## config.mk

```make
export PLATFORM = ihp-sg13g2
export DESIGN_NAME = status_conditioner
export DESIGN_NICKNAME = d
export VERILOG_FILES = /design/src/rtl/status_cond_pkg.sv /design/src/rtl/status_cond_chan.sv /design/src/rtl/status_conditioner.sv
export SDC_FILE = /design/constraint.sdc
export NUM_CORES = 1
export LEC_CHECK = 0
export ABC_AREA = 0
export ABC_CLOCK_PERIOD_IN_PS = 2910
export BUFFER_PORTS_ARGS = -buffer_cell sg13g2_buf_2
export CAP_MARGIN = 20
export CORE_MARGIN = 17
export CORE_UTILIZATION = 60
export CTS_BUF_LIST = sg13g2_buf_2 sg13g2_buf_4 sg13g2_buf_8
export DETAILED_ROUTE_END_ITERATION = 16
export PLACE_DENSITY = 0.84
export SLEW_MARGIN = 20
export SYNTH_ARGS = -nofsm -noshare
export SYNTH_HDL_FRONTEND = slang
export SYNTH_SLANG_ARGS = --single-unit
```

## constraint.sdc

```tcl
create_clock -name clk_i -period 2.91 [get_ports clk_i]
set_input_delay 0.291 -clock clk_i [delete_from_list [all_inputs] [get_ports clk_i]]
set_output_delay 0.291 -clock clk_i [all_outputs]
set_load 0.01 [all_outputs]
```

## src/rtl/status_cond_pkg.sv

```systemverilog
// Shared constants and sizing helpers for the status conditioner.
// Chatter detection is built only when STATUS_COND_CHATTER_EN is defined.
package status_cond_pkg;

    localparam int DEF_N_CH        = 32'sd4;
    localparam int DEF_CTR_WIDTH   = 32'sd4;
    localparam int DEF_HIGH_THRESH = 32'sd12;
    localparam int DEF_LOW_THRESH  = 32'sd3;
    localparam int DEF_WIN_LEN     = 32'sd256;
    localparam int DEF_CHATTER_MAX = 32'sd4;

    // Bits needed to hold values 0..value-1, never less than one bit.
    function automatic int clog2_f(input int value);
        int result;
        result = 32'sd1;
        for (int i = 1; i < 31; i++) begin
            if ((32'sd1 << i) < value) begin
                result = i + 32'sd1;
            end else begin
                result = result;
            end
        end
        return result;
    endfunction

    function automatic int settle_f(input int ctr_width);
        return 32'sd2 + (32'sd1 << ctr_width);
    endfunction

endpackage

```

## src/rtl/status_cond_chan.sv

```systemverilog
// One conditioned channel: synchronizer, hysteresis counter, edge pulses and,
// with STATUS_COND_CHATTER_EN defined, the transition count and sticky chatter flag.
module status_cond_chan
    import status_cond_pkg::*;
#(
    parameter int   CTR_WIDTH   = DEF_CTR_WIDTH,
    parameter int   HIGH_THRESH = DEF_HIGH_THRESH,
    parameter int   LOW_THRESH  = DEF_LOW_THRESH,
    parameter logic RST_BIT     = 1'b0,
    parameter int   CHATTER_MAX = DEF_CHATTER_MAX
) (
    input  logic clk,
    input  logic rst,
    input  logic raw,
    input  logic win_wrap,
    input  logic chatter_clr,
    output logic clean,
    output logic rise,
    output logic fall,
    output logic chatter
);

    localparam logic [CTR_WIDTH-1:0] CTR_MAX  = {CTR_WIDTH{1'b1}};
    localparam logic [CTR_WIDTH-1:0] CTR_ZERO = {CTR_WIDTH{1'b0}};
    localparam logic [CTR_WIDTH-1:0] CTR_ONE  = CTR_WIDTH'(1'b1);
    localparam logic [CTR_WIDTH-1:0] CTR_HI   = CTR_WIDTH'(HIGH_THRESH);
    localparam logic [CTR_WIDTH-1:0] CTR_LO   = CTR_WIDTH'(LOW_THRESH);
    localparam logic [CTR_WIDTH-1:0] CTR_RST  = RST_BIT ? CTR_MAX : CTR_ZERO;

    logic                 sync1_r, sync2_r, clean_r, rise_r, fall_r;
    logic [CTR_WIDTH-1:0] ctr_r, ctr_next_s;
    logic                 clean_next_s, rise_next_s, fall_next_s;

    // Saturating counter step and hysteresis decision on the next-state count.
    always_comb begin
        ctr_next_s = ctr_r;
        if (sync2_r) begin
            if (ctr_r != CTR_MAX) ctr_next_s = ctr_r + CTR_ONE;
            else                  ctr_next_s = ctr_r;
        end else begin
            if (ctr_r != CTR_ZERO) ctr_next_s = ctr_r - CTR_ONE;
            else                   ctr_next_s = ctr_r;
        end
        if (ctr_next_s >= CTR_HI)      clean_next_s = 1'b1;
        else if (ctr_next_s <= CTR_LO) clean_next_s = 1'b0;
        else                           clean_next_s = clean_r;
        rise_next_s = clean_next_s & ~clean_r;
        fall_next_s = ~clean_next_s & clean_r;
    end

    // Synchronizer, counter and registered level/edge outputs.
    always_ff @(posedge clk or posedge rst) begin
        if (rst) begin
            sync1_r <= RST_BIT;
            sync2_r <= RST_BIT;
            ctr_r   <= CTR_RST;
            clean_r <= RST_BIT;
            rise_r  <= 1'b0;
            fall_r  <= 1'b0;
        end else begin
            sync1_r <= raw;
            sync2_r <= sync1_r;
            ctr_r   <= ctr_next_s;
            clean_r <= clean_next_s;
            rise_r  <= rise_next_s;
            fall_r  <= fall_next_s;
        end
    end

    assign clean = clean_r;
    assign rise  = rise_r;
    assign fall  = fall_r;

`ifdef STATUS_COND_CHATTER_EN
    localparam int             CNT_W    = clog2_f(CHATTER_MAX + 32'sd1);
    localparam logic [CNT_W-1:0] CNT_MAX  = CNT_W'(CHATTER_MAX);
    localparam logic [CNT_W-1:0] CNT_ONE  = CNT_W'(1'b1);
    localparam logic [CNT_W-1:0] CNT_ZERO = {CNT_W{1'b0}};

    logic [CNT_W-1:0] cnt_r, cnt_next_s;
    logic             chatter_r, chatter_next_s, event_s, reach_s;

    // Windowed transition count; a flag set beats a same-cycle clear.
    always_comb begin
        event_s        = rise_next_s | fall_next_s;
        cnt_next_s     = cnt_r;
        chatter_next_s = chatter_r;
        reach_s        = 1'b0;
        if (win_wrap) begin
            cnt_next_s = event_s ? CNT_ONE : CNT_ZERO;
            reach_s    = event_s && (CNT_ONE == CNT_MAX);
        end else if (event_s && (cnt_r != CNT_MAX)) begin
            cnt_next_s = cnt_r + CNT_ONE;
            reach_s    = (cnt_r == (CNT_MAX - CNT_ONE));
        end else begin
            cnt_next_s = cnt_r;
        end
        if (reach_s) begin
            chatter_next_s = 1'b1;
        end else if (chatter_clr) begin
            chatter_next_s = 1'b0;
            cnt_next_s     = CNT_ZERO;
        end else begin
            chatter_next_s = chatter_r;
        end
    end

    // Transition count and sticky chatter flag registers.
    always_ff @(posedge clk or posedge rst) begin
        if (rst) begin
            cnt_r     <= CNT_ZERO;
            chatter_r <= 1'b0;
        end else begin
            cnt_r     <= cnt_next_s;
            chatter_r <= chatter_next_s;
        end
    end

    assign chatter = chatter_r;
`else
    localparam int chatter_max_unused = CHATTER_MAX;
    logic chatter_in_unused;
    assign chatter_in_unused = win_wrap ^ chatter_clr;
    assign chatter           = 1'b0;
`endif

endmodule

```

## src/rtl/status_conditioner.sv

```systemverilog
// Multi-channel status conditioner top: per-channel conditioners, shared
// chatter window (STATUS_COND_CHATTER_EN) and post-reset settle indication.
module status_conditioner
    import status_cond_pkg::*;
#(
    parameter int              N_CH        = DEF_N_CH,
    parameter int              CTR_WIDTH   = DEF_CTR_WIDTH,
    parameter int              HIGH_THRESH = DEF_HIGH_THRESH,
    parameter int              LOW_THRESH  = DEF_LOW_THRESH,
    parameter logic [N_CH-1:0] RST_VAL     = {N_CH{1'b0}},
    parameter int              WIN_LEN     = DEF_WIN_LEN,
    parameter int              CHATTER_MAX = DEF_CHATTER_MAX
) (
    input  logic            clk_i,
    input  logic            rst_i,
    input  logic [N_CH-1:0] async_i,
    output logic [N_CH-1:0] clean_o,
    output logic [N_CH-1:0] rise_o,
    output logic [N_CH-1:0] fall_o,
    output logic [N_CH-1:0] chatter_o,
    input  logic [N_CH-1:0] chatter_clr_i,
    output logic            valid_o
);

    localparam int               SETTLE      = settle_f(CTR_WIDTH);
    localparam int               SET_W       = clog2_f(SETTLE + 32'sd1);
    localparam logic [SET_W-1:0] SETTLE_LAST = SET_W'(SETTLE - 32'sd1);
    localparam logic [SET_W-1:0] SET_ONE     = SET_W'(1'b1);

    logic [SET_W-1:0] settle_r;
    logic             valid_r;
    logic             win_wrap_s;

    // Settle counter stops once valid is raised; valid is sticky until reset.
    always_ff @(posedge clk_i or posedge rst_i) begin
        if (rst_i) begin
            settle_r <= {SET_W{1'b0}};
            valid_r  <= 1'b0;
        end else if (!valid_r) begin
            settle_r <= settle_r + SET_ONE;
            valid_r  <= (settle_r == SETTLE_LAST);
        end else begin
            settle_r <= settle_r;
            valid_r  <= valid_r;
        end
    end

    assign valid_o = valid_r;

`ifdef STATUS_COND_CHATTER_EN
    localparam int               WIN_W    = clog2_f(WIN_LEN);
    localparam logic [WIN_W-1:0] WIN_LAST = WIN_W'(WIN_LEN - 32'sd1);
    localparam logic [WIN_W-1:0] WIN_ONE  = WIN_W'(1'b1);

    logic [WIN_W-1:0] win_r;

    assign win_wrap_s = (win_r == WIN_LAST);

    // Free-running chatter observation window shared by all channels.
    always_ff @(posedge clk_i or posedge rst_i) begin
        if (rst_i)           win_r <= {WIN_W{1'b0}};
        else if (win_wrap_s) win_r <= {WIN_W{1'b0}};
        else                 win_r <= win_r + WIN_ONE;
    end
`else
    localparam int win_len_unused = WIN_LEN;
    assign win_wrap_s = 1'b0;
`endif

    for (genvar n = 0; n < N_CH; n++) begin : g_chan
        status_cond_chan #(
            .CTR_WIDTH   (CTR_WIDTH),
            .HIGH_THRESH (HIGH_THRESH),
            .LOW_THRESH  (LOW_THRESH),
            .RST_BIT     (RST_VAL[n]),
            .CHATTER_MAX (CHATTER_MAX)
        ) u_chan (
            .clk         (clk_i),
            .rst         (rst_i),
            .raw         (async_i[n]),
            .win_wrap    (win_wrap_s),
            .chatter_clr (chatter_clr_i[n]),
            .clean       (clean_o[n]),
            .rise        (rise_o[n]),
            .fall        (fall_o[n]),
            .chatter     (chatter_o[n])
        );
    end

endmodule

```

==> results by group, run 1 <==
Run
  – Max_cap viols: 0

Critical path
  – Crit. path cell count: 4
  – CP Launch Point: rst_i
  – Crit path buf inv count: 4
  – Most used cell, CP: buf_1
  – FF-to-FF setup slack: 2.02 ns
  – CP required: 2.95 ns
  – Startpoint types: input pin
  – RR Startpoint: g_chan[3].u_chan.sync2_r
  – WP data arrival: 0.96 ns
  – R2R Path End: g_chan[3].u_chan.fall
  – Setup crit end kind: asynchronous set/reset pin
  – Slowest stage delay, CP: 0.25 ns
  – Top Family by Delay on Critical Path: buffers and inverters
  – CP endpoint: valid_o
  – CP cell instances: buf_2, inv_1, buf_1, buf_1
  – CP max FO: 8
  – CP Class: input pin to asynchronous set/reset pin
  – Worst reg2reg path depth: 4
  – Critical path's slowest cell: buf_1

Synthesis
  – Post-synthesis sequential area ratio: 53.9%
  – Xor and xnor area share after synthesis: 2.28%
  – Flops & latches, synth: 42
  – Synth top area cells: dfrbpq_1 54%, o21ai_1 3.8%, a21oi_1 3.6%
  – Yosys top cell by area: dfrbpq_1
  – Mapped Cells: 216
  – Simple-Gate Fraction of Synth Area: 19.0%
  – Post-Syn Area: 3820 um^2
  – Syn. warnings: 1
  – Share of Yosys cell area claimed by the top area cell type: 53.9%
  – Most common cell in the synthesized netlist: dfrbpq_1
  – Largest family of logic cells by synthesized area: simple AND/OR/NAND/NOR gates
  – Top cells by count, synth: 42 x dfrbpq_1, 16 x buf_1, 16 x o21ai_1, 15 x a21oi_1, 15 x inv_1
  – Compound-Gate Fraction of Synth Area: 13.6%
  – Cell variety after synth: 28
  – Multiplexer area fraction after synthesis: 1.43%
  – Synth Area per Inst: 17.7 um^2
  – Top_reg_cell synth: dfrbpq_1

STA
  – Final period util: 31.4%
  – Final hold vios: 0
  – Max-fanout violation count: 0
  – RSZ-0062 raised after global routing: no
  – Final min period: 0.914 ns
  – Relative slew slack: 91.3%
  – Max Clock Skew: 0.00641 ns
  – Final setup viols: 0
  – Fin. max-slew vios: 0
  – Fmax: 1090 MHz
  – Slew @ Worst Pin: 0.217 ns
  – TNS Setup: 0 ns

GRT
  – Antenna violations before repair: 0
  – Vias in the first global route: 1467
  – Largest net degree at the start of global routing: 9
  – GRT overflow: 0
  – Total global-route track usage: 5.82%
  – First-pass GRT wire length: 8250 um

Power
  – Static leakage: 149 nW
  – Peak supply drop: 3.55 mV
  – Pwr/cell area: 439 nW/um^2

Layout
  – # diodes: 0
  – Share of layout cells above drive strength 1: 13.5%
  – Nets: 251
  – Design Area, Final: 4020 um^2
  – Layout area overhead: 5.28%

Detailed routing
  – # DRC: 0
  – Detailed router's first-iteration violation count: 33
  – Routed wl Metal3: 2030 um
  – Post-DRT Antenna Nets: 0
  – Detailed-router iteration count before antenna repair: 4
  – WL/cell: 19.6 um
  – Wl on Metal2: 2690 um
  – DR WL Metal4: 73 um
  – Total Wirelength: 4800 um
  – Vias per cell: 6.01
  – Vias: 1472

CTS
  – CTS H-Tree Depth: 3
  – Worst skew pair latency: 0.23 ns
  – Setup bufs post-CTS: 0
  – Clk slew on worst S/H paths: 0.05 ns
  – # hold bufs at CTS: 0
  – CTS tree: done
  – CTS resizes: 0
  – Root Driver: buf_4
  – Buffer depth of the longest clock path: 2
  – CTS Buf Count: 9
  – CTS Sinks: 42

Place
  – Gpl congestion: 0.485
  – HPWL Detailed: 3330 um
  – Area after DPL: 3850 um^2
  – Number of I/O port buffers: 18

Floorplan
  – Rows: 20
  – Die Span Y: 114 um
  – Tap Count: 0
  – Io pins: 27
  – Die footprint: 12900 um^2
  – Core area: 5990 um^2
  – Starting Density: 63.7%
  – Die width: 114 um

Min path
  – Hold Path Class: input pin to flop

Status
  – Status: finished clean
## state kept, by name (all words and copies together) (netlist names)
register	count
g_chan.u_chan.clean	4
g_chan.u_chan.ctr_r	16
g_chan.u_chan.fall	4
g_chan.u_chan.rise	4
g_chan.u_chan.sync1_r	4
g_chan.u_chan.sync2_r	4
settle_r	5
valid_o	1
## layout make-up
class / instances / area (um^2)
clock inverters: 6 / 32.7
flip-flops and latches: 42 / 2060
repair buffers: 37 / 301
multi-input cells: 132 / 1380
clock buffers: 9 / 131
tie cells: 4 / 29.0
inverters: 15 / 81.6
fillers: 274 / 1970
## where the power goes
group / switching [mW] / internal (mW) / total, mW
combinational: 0.235 / 0.205 / 0.439
clock: 0.130 / 0.120 / 0.250
sequential: 0.102 / 0.971 / 1.07
## routing by layer
metal	share of wire, %	global-route usage (%)	up-vias
Metal5	0	0	-
Metal1	-	-	815
Metal4	1.5	0	0
Metal2	56	14.5	626
Metal3	42	9.36	31
## cell families (layout without fill, tap and decap cells)
| family | count (synthesis) | count (layout) |
|---|---|---|
| flops | 42 | 42 |
| compound gates | 50 | 50 |
| simple gates | 73 | 73 |
| other cells | 1 | 4 |
| mux | 3 | 3 |
| buf+inv | 41 | 67 |
| xor+xnor | 6 | 6 |
## metrics by stage
stage	power [mW]	hold slack (ns)	std cells	worst slack, ns	util (%)
finish	1.76	0.145	245	2.00	67.1
global route	1.88	0.112	245	1.94	67.1
CTS	1.77	0.134	245	1.98	67.1
detailed placement	1.52	0.184	230	1.75	64.4
global placement	1.50	0.184	230	1.75	64.4
floorplan	1.48	0.184	219	1.68	-
## how the worst min path moves through the flow
stage / startpoint / endpoint / slack, ns / depth (start not counted)
2_1_floorplan: g_chan[0].u_chan.sync1_r / g_chan[0].u_chan.sync2_r / 0.18 / 0
3_3_place_gp: g_chan[3].u_chan.sync1_r / g_chan[3].u_chan.sync2_r / 0.18 / 0
3_5_place_dp: g_chan[3].u_chan.sync1_r / g_chan[3].u_chan.sync2_r / 0.18 / 0
4_1_cts: async_i[1] / g_chan[1].u_chan.sync1_r / 0.13 / 1
5_1_grt: async_i[1] / g_chan[1].u_chan.sync1_r / 0.11 / 1
6_report: async_i[1] / g_chan[1].u_chan.sync1_r / 0.15 / 1
## worst reg2reg max path: stages, from the launching register on
cell and delay, ns:
dfrbpq_1 0.18, buf_1 0.13, or2_2 0.19, a22oi_1 0.14, and3_1 0.15
## layout by cell type (no fill, tap or decap)
master | Yosys | final
a21o_1 | 9 | 9
nand4_1 | 1 | 1
or2_2 | 3 | 3
nor4_1 | 1 | 1
a221oi_1 | 4 | 4
or3_1 | 4 | 4
a22oi_1 | 6 | 6
nor3_1 | 11 | 11
or2_1 | 4 | 4
xnor2_1 | 6 | 6
o21ai_1 | 16 | 16
buf_1 | 16 | 19
inv_1 | 15 | 21
or3_2 | 3 | 3
nor2_1 | 7 | 7
nand2_1 | 7 | 7
nand3_1 | 11 | 11
dfrbpq_1 | 42 | 42
a21oi_1 | 15 | 15
nand3b_1 | 7 | 7
and2_1 | 4 | 4
and3_1 | 6 | 6
tielo | 1 | 4
buf_4 | 1 | 9
mux2_1 | 3 | 3
buf_2 | 4 | 18
nand2b_1 | 4 | 4
(Power assumes the default switching activity.)
==> run 2, diff against run 1 <==
--- a/config.mk
+++ b/config.mk
@@ -6,14 +6,14 @@
 export NUM_CORES = 1
 export LEC_CHECK = 0
 export ABC_AREA = 0
-export ABC_CLOCK_PERIOD_IN_PS = 2910
+export ABC_CLOCK_PERIOD_IN_PS = 900
 export BUFFER_PORTS_ARGS = -buffer_cell sg13g2_buf_2
 export CAP_MARGIN = 20
 export CORE_MARGIN = 17
-export CORE_UTILIZATION = 60
+export CORE_UTILIZATION = 59
 export CTS_BUF_LIST = sg13g2_buf_2 sg13g2_buf_4 sg13g2_buf_8
 export DETAILED_ROUTE_END_ITERATION = 16
-export PLACE_DENSITY = 0.84
+export PLACE_DENSITY = 0.83
 export SLEW_MARGIN = 20
 export SYNTH_ARGS = -nofsm -noshare
 export SYNTH_HDL_FRONTEND = slang
==> constraint.sdc (replaced) <==
create_clock -name clk_i -period 0.9 [get_ports clk_i]
set_input_delay 0.09 -clock clk_i [delete_from_list [all_inputs] [get_ports clk_i]]
set_output_delay 0.09 -clock clk_i [all_outputs]
set_load 0.01 [all_outputs]
==> run 2 against run 1 <==
Net effect: sequential power grew to 3.3 times the previous value; critical path depth down 1; via count rose by 1.4%; register-to-register slack got worse by 2.0 ns; global-route usage is 0.26 points lower; clock skew decreased by 0.0019 ns; largest cell class unchanged; power rose to 3.3 times the previous value; critical endpoint is now g_chan[2].u_chan.fall; final cell count up 3.7%; final area up 3.1%; highest routed layer unchanged.
==> results by group, run 2 (synthesis results as in run 1) <==
Power
  – Static leakage: 142 nW
  – Gate power share: 24.7%
  – Total power: 5.74 mW
  – Clk pwr share: 13.9%
  – Internal power: 4.23 mW
  – Seq pwr share: 61.4%
  – Net Switching: 1.51 mW
  – Net Sw Frac: 26.3%
  – Pwr/cell area: 1390 nW/um^2
  – Peak supply drop: 9.37 mV

Layout
  – Max reg flops: 16
  – Layout area overhead: 8.56%
  – Top reg by flops: g_chan.u_chan.ctr_r
  – Most common cell after layout, fill and taps aside: dfrbpq_1
  – Reg area: 2060 um^2
  – # diodes: 0
  – Fin util: 68.8%
  – Post-Layout Cell Count: 254
  – Largest regs: g_chan.u_chan.ctr_r (16), settle_r (5)
  – Share of layout cells above drive strength 1: 15.0%
  – Fillers: 281
  – Most frequent cells in the layout: 42 x dfrbpq_1, 21 x buf_2, 20 x inv_1, 20 x buf_1, 16 x o21ai_1
  – Nets: 260
  – Multi-input logic area: 1380 um^2

Detailed routing
  – Post-DRT Antenna Nets: 0
  – WL/cell: 18.9 um
  – Total Wirelength: 4790 um
  – Vias per cell: 5.88
  – Detailed-router iteration count before antenna repair: 4
  – Vias: 1493
  – Routed wl Metal3: 2220 um
  – Wl on Metal2: 2540 um
  – Detailed router's first-iteration violation count: 71
  – DR WL Metal4: 31 um
  – # DRC: 0

Critical path
  – CP max FO: 8
  – Setup crit end kind: flop
  – WP data arrival: 0.94 ns
  – Crit path buf inv count: 0
  – Critical path's slowest cell: dfrbpq_1
  – CP required: 1.01 ns
  – CP Class: flop to flop
  – CP cell instances: or2_2, a22oi_1, and3_1
  – Top Family by Delay on Critical Path: simple AND/OR/NAND/NOR gates
  – Startpoint types: flop
  – Slowest stage delay, CP: 0.25 ns

Floorplan
  – Io pins: 27
  – Die footprint: 13100 um^2
  – Rows: 20
  – Die width: 114 um
  – Starting Density: 63.3%
  – Die Span Y: 114 um
  – Tap Count: 0
  – Core area: 6020 um^2

CTS
  – Buffer depth of the longest clock path: 2
  – CTS H-Tree Depth: 3
  – CTS Buf Count: 9
  – Clk slew on worst S/H paths: 0.04 ns
  – CTS Sinks: 42
  – CTS tree: done
  – CTS resizes: 0
  – Root Driver: buf_4
  – Setup bufs post-CTS: 0
  – # hold bufs at CTS: 4
  – Worst skew pair latency: 0.22 ns

STA
  – Final min period: 0.836 ns
  – Fin. max-slew vios: 0
  – Final setup viols: 0
  – TNS Setup: 0 ns
  – Final period util: 92.8%
  – Slew @ Worst Pin: 0.229 ns
  – Max Clock Skew: 0.00449 ns
  – RSZ-0062 raised after global routing: no
  – Relative slew slack: 90.9%
  – Max-fanout violation count: 0
  – Final hold vios: 0
  – Fmax: 1200 MHz

Place
  – HPWL Detailed: 3440 um
  – Gpl congestion: 0.472
  – Number of I/O port buffers: 18
  – Dpl cells: 235

Run
  – Max_cap viols: 0

GRT
  – Vias in the first global route: 1447
  – Total global-route track usage: 5.56%
  – Antenna violations before repair: 0
  – First-pass GRT wire length: 8110 um
  – Largest net degree at the start of global routing: 9
  – GRT overflow: 0

Min path
  – Hold Path Class: input pin to asynchronous set/reset pin

Status
  – Status: finished clean
==> run 2: cell count changes in the layout (fill, tap and decap cells not counted), sizes merged <==
cell and delta:
buf +5, dlygate4sd3 +4
==> run 2: power groups by stage <==
stage,combinational [mW],clock [mW],sequential (mW)
3_3_place_gp,1.37,0,3.53
3_5_place_dp,1.40,0,3.55
5_1_grt,1.59,0.901,3.58
2_1_floorplan,1.40,0,3.38
4_1_cts,1.42,0.833,3.52
6_report,1.42,0.798,3.52
==> run 2: layout make-up <==
class,count,share of cell area [%]
multi-input cells,132,33.4
repair buffers,46,10.2
clock inverters,6,0.788
inverters,15,2.01
clock buffers,9,3.15
flip-flops and latches,42,49.7
tie cells,4,0.701
==> run 2: layer usage <==
metal	track usage (%)	vias to the layer above	share of wire [%]
Metal5	0	-	0
Metal4	0	0	0.65
Metal3	9.29	11	46
Metal2	13.4	648	53
Metal1	-	834	-
==> run 2: through the flow <==
stage	cell area [um^2]	worst slack, ns	hold WS, ns
2_1_floorplan	3840	0.160	0.122
3_3_place_gp	3910	0.0971	0.181
3_5_place_dp	3910	0.0751	0.181
4_1_cts	4140	0.0626	0.0941
5_1_grt	4140	0.00694	0.0954
6_report	4140	0.0644	0.104
==> run 2: final timing paths <==
check,startpoint,slack (ns),depth (start not counted),to
max,g_chan[2].u_chan.ctr_r[1],0.06,3,g_chan[2].u_chan.fall
min,rst_i,0.10,2,g_chan[2].u_chan.ctr_r[1]
max reg2reg,g_chan[2].u_chan.ctr_r[1],0.06,3,g_chan[2].u_chan.fall
min reg2reg,g_chan[0].u_chan.sync1_r,0.20,0,g_chan[0].u_chan.sync2_r
max in group asynchronous,rst_i,0.50,3,g_chan[1].u_chan.sync1_r
min in group clk_i,g_chan[0].u_chan.sync1_r,0.20,0,g_chan[0].u_chan.sync2_r
==> run 3, diff against run 2 <==
--- a/config.mk
+++ b/config.mk
@@ -14,6 +14,8 @@
 export CTS_BUF_LIST = sg13g2_buf_2 sg13g2_buf_4 sg13g2_buf_8
 export DETAILED_ROUTE_END_ITERATION = 16
 export PLACE_DENSITY = 0.83
+export REMOVE_ABC_BUFFERS = 1
+export SKIP_CTS_REPAIR_TIMING = 1
 export SLEW_MARGIN = 20
 export SYNTH_ARGS = -nofsm -noshare
 export SYNTH_HDL_FRONTEND = slang
==> run 3 against run 2 <==
Net effect: sequential share of layout area fell by 0.88 points; setup slack lost 0.0075 ns; die area unchanged; clock skew hardly changed; power is 0.97% higher; highest routed layer unchanged.
==> results by group, run 3 (synthesis results as in run 1) <==
GRT
  – GRT overflow: 0
  – Antenna violations before repair: 0
  – First-pass GRT wire length: 8400 um
  – Total global-route track usage: 5.75%
  – Vias in the first global route: 1492
  – Largest net degree at the start of global routing: 9

Power
  – Seq pwr share: 60.6%
  – Pwr/cell area: 1370 nW/um^2
  – Clk pwr share: 13.6%
  – Gate power share: 25.8%
  – Static leakage: 141 nW
  – Internal power: 4.28 mW
  – Net Sw Frac: 26.2%
  – Net Switching: 1.52 mW
  – Peak supply drop: 11.9 mV

STA
  – Final hold vios: 0
  – Fin. max-slew vios: 0
  – Final setup viols: 0
  – Slew @ Worst Pin: 0.269 ns
  – Max-fanout violation count: 0
  – RSZ-0062 raised after global routing: no
  – TNS Setup: 0 ns
  – Fmax: 1190 MHz
  – Final min period: 0.843 ns
  – Final period util: 93.7%
  – Max Clock Skew: 0.00486 ns
  – Relative slew slack: 89.3%

Critical path
  – CP max FO: 8
  – Slowest stage delay, CP: 0.24 ns
  – CP required: 1.01 ns
  – CP cell instances: or2_2, a22oi_1, and3_1
  – Startpoint types: flop
  – Worst reg2reg path depth: 3
  – Setup crit end kind: flop
  – CP Class: flop to flop
  – WP data arrival: 0.95 ns
  – Critical path's slowest cell: dfrbpq_1

Min path
  – Worst Hold Depth: 0
  – Hold Path Class: flop to flop

Floorplan
  – Rows: 20
  – Core area: 6020 um^2
  – Starting Density: 63.3%
  – Die footprint: 13100 um^2
  – Die width: 114 um
  – Tap Count: 0
  – Io pins: 27
  – Die Span Y: 114 um

Layout
  – # diodes: 0
  – Top reg by flops: g_chan.u_chan.ctr_r
  – Layout area overhead: 10.5%
  – Most frequent cells in the layout: 42 x dfrbpq_1, 21 x inv_1, 19 x buf_2
  – Nets: 260
  – Largest regs: g_chan.u_chan.ctr_r (16), settle_r (5)
  – Most common cell after layout, fill and taps aside: dfrbpq_1
  – Fillers: 277
  – Share of layout cells above drive strength 1: 16.1%
  – Max reg flops: 16
  – Design Area, Final: 4220 um^2

Detailed routing
  – Total Wirelength: 4900 um
  – Detailed router's first-iteration violation count: 54
  – Vias per cell: 5.82
  – Detailed-router iteration count before antenna repair: 4
  – # DRC: 0
  – WL/cell: 19.3 um
  – Vias: 1478
  – Post-DRT Antenna Nets: 0

CTS
  – CTS Sinks: 42
  – Worst skew pair latency: 0.23 ns
  – CTS H-Tree Depth: 3
  – CTS tree: done
  – CTS Buf Count: 9
  – Root Driver: buf_4
  – Buffer depth of the longest clock path: 2
  – Clk slew on worst S/H paths: 0.04 ns

Place
  – Number of I/O port buffers: 18
  – HPWL Detailed: 3660 um
  – Gpl congestion: 0.486
  – Area after DPL: 3990 um^2

Status
  – Status: finished clean

Run
  – Max_cap viols: 0
## run 3: changes by cell type in the layout (fill, tap and decap cells not counted)
cell and change:
buf_1 -4, inv_1 +1, buf_2 -2, buf_4 +2, inv_2 -1, buf_8 +4
## run 3: power groups by stage
stage / clock [mW] / combinational (mW) / sequential [mW]
floorplan: 0 / 0.888 / 3.57
global placement: 0 / 1.43 / 3.53
detailed placement: 0 / 1.48 / 3.54
CTS: 0.817 / 1.48 / 3.52
global route: 0.890 / 1.66 / 3.58
finish: 0.789 / 1.50 / 3.51
## run 3: worst paths after layout
path	to	slack, ns	from
max	g_chan[1].u_chan.fall	0.06	g_chan[1].u_chan.ctr_r[1]
min	g_chan[0].u_chan.sync2_r	0.20	g_chan[0].u_chan.sync1_r
max reg2reg	g_chan[1].u_chan.fall	0.06	g_chan[1].u_chan.ctr_r[1]
min reg2reg	g_chan[0].u_chan.sync2_r	0.20	g_chan[0].u_chan.sync1_r
max in group asynchronous	g_chan[2].u_chan.clean	0.43	rst_i
min in group asynchronous	g_chan[3].u_chan.ctr_r[2]	0.30	rst_i
## run 3: metal layers
metal	part of all wire (%)	routed length [um]	vias up	global-route usage, %
Metal5	0	0	-	0
Metal1	-	-	840	-
Metal4	0.35	17	0	0
Metal2	54	2640	628	14.7
Metal3	46	2250	10	8.98
## run 3: through the flow
stage               cells  setup WS (ns)  util [%]  hold WS [ns]  total power, mW
floorplan             193         -0.130         -         0.122             4.45
global placement      235         0.0912      66.2         0.181             4.96
detailed placement    235         0.0816      66.2         0.181             5.02
CTS                   250         0.0552      68.9       -0.0621             5.81
global route          254       0.000510      70.0         0.201             6.13
finish                254         0.0569      70.0         0.196             5.80
## run 3: area by class of cell
class | instances | area (um^2) | area share, %
Sequential cell | 42 | 2060 | 48.8
Inverter | 15 | 81.6 | 1.94
Multi-Input combinational cell | 132 | 1380 | 32.8
Clock buffer | 9 | 131 | 3.10
Timing Repair Buffer | 46 | 501 | 11.9
Clock inverter | 6 | 32.7 | 0.775
Tie cell | 4 | 29.0 | 0.688
## run 3: critical path, delay by kind of cell (launching register included)
kind	cells	cell delay, ns
DFF	1	0.24
AOI/OAI and AO/OA	1	0.15
and+or+nand+nor	2	0.33
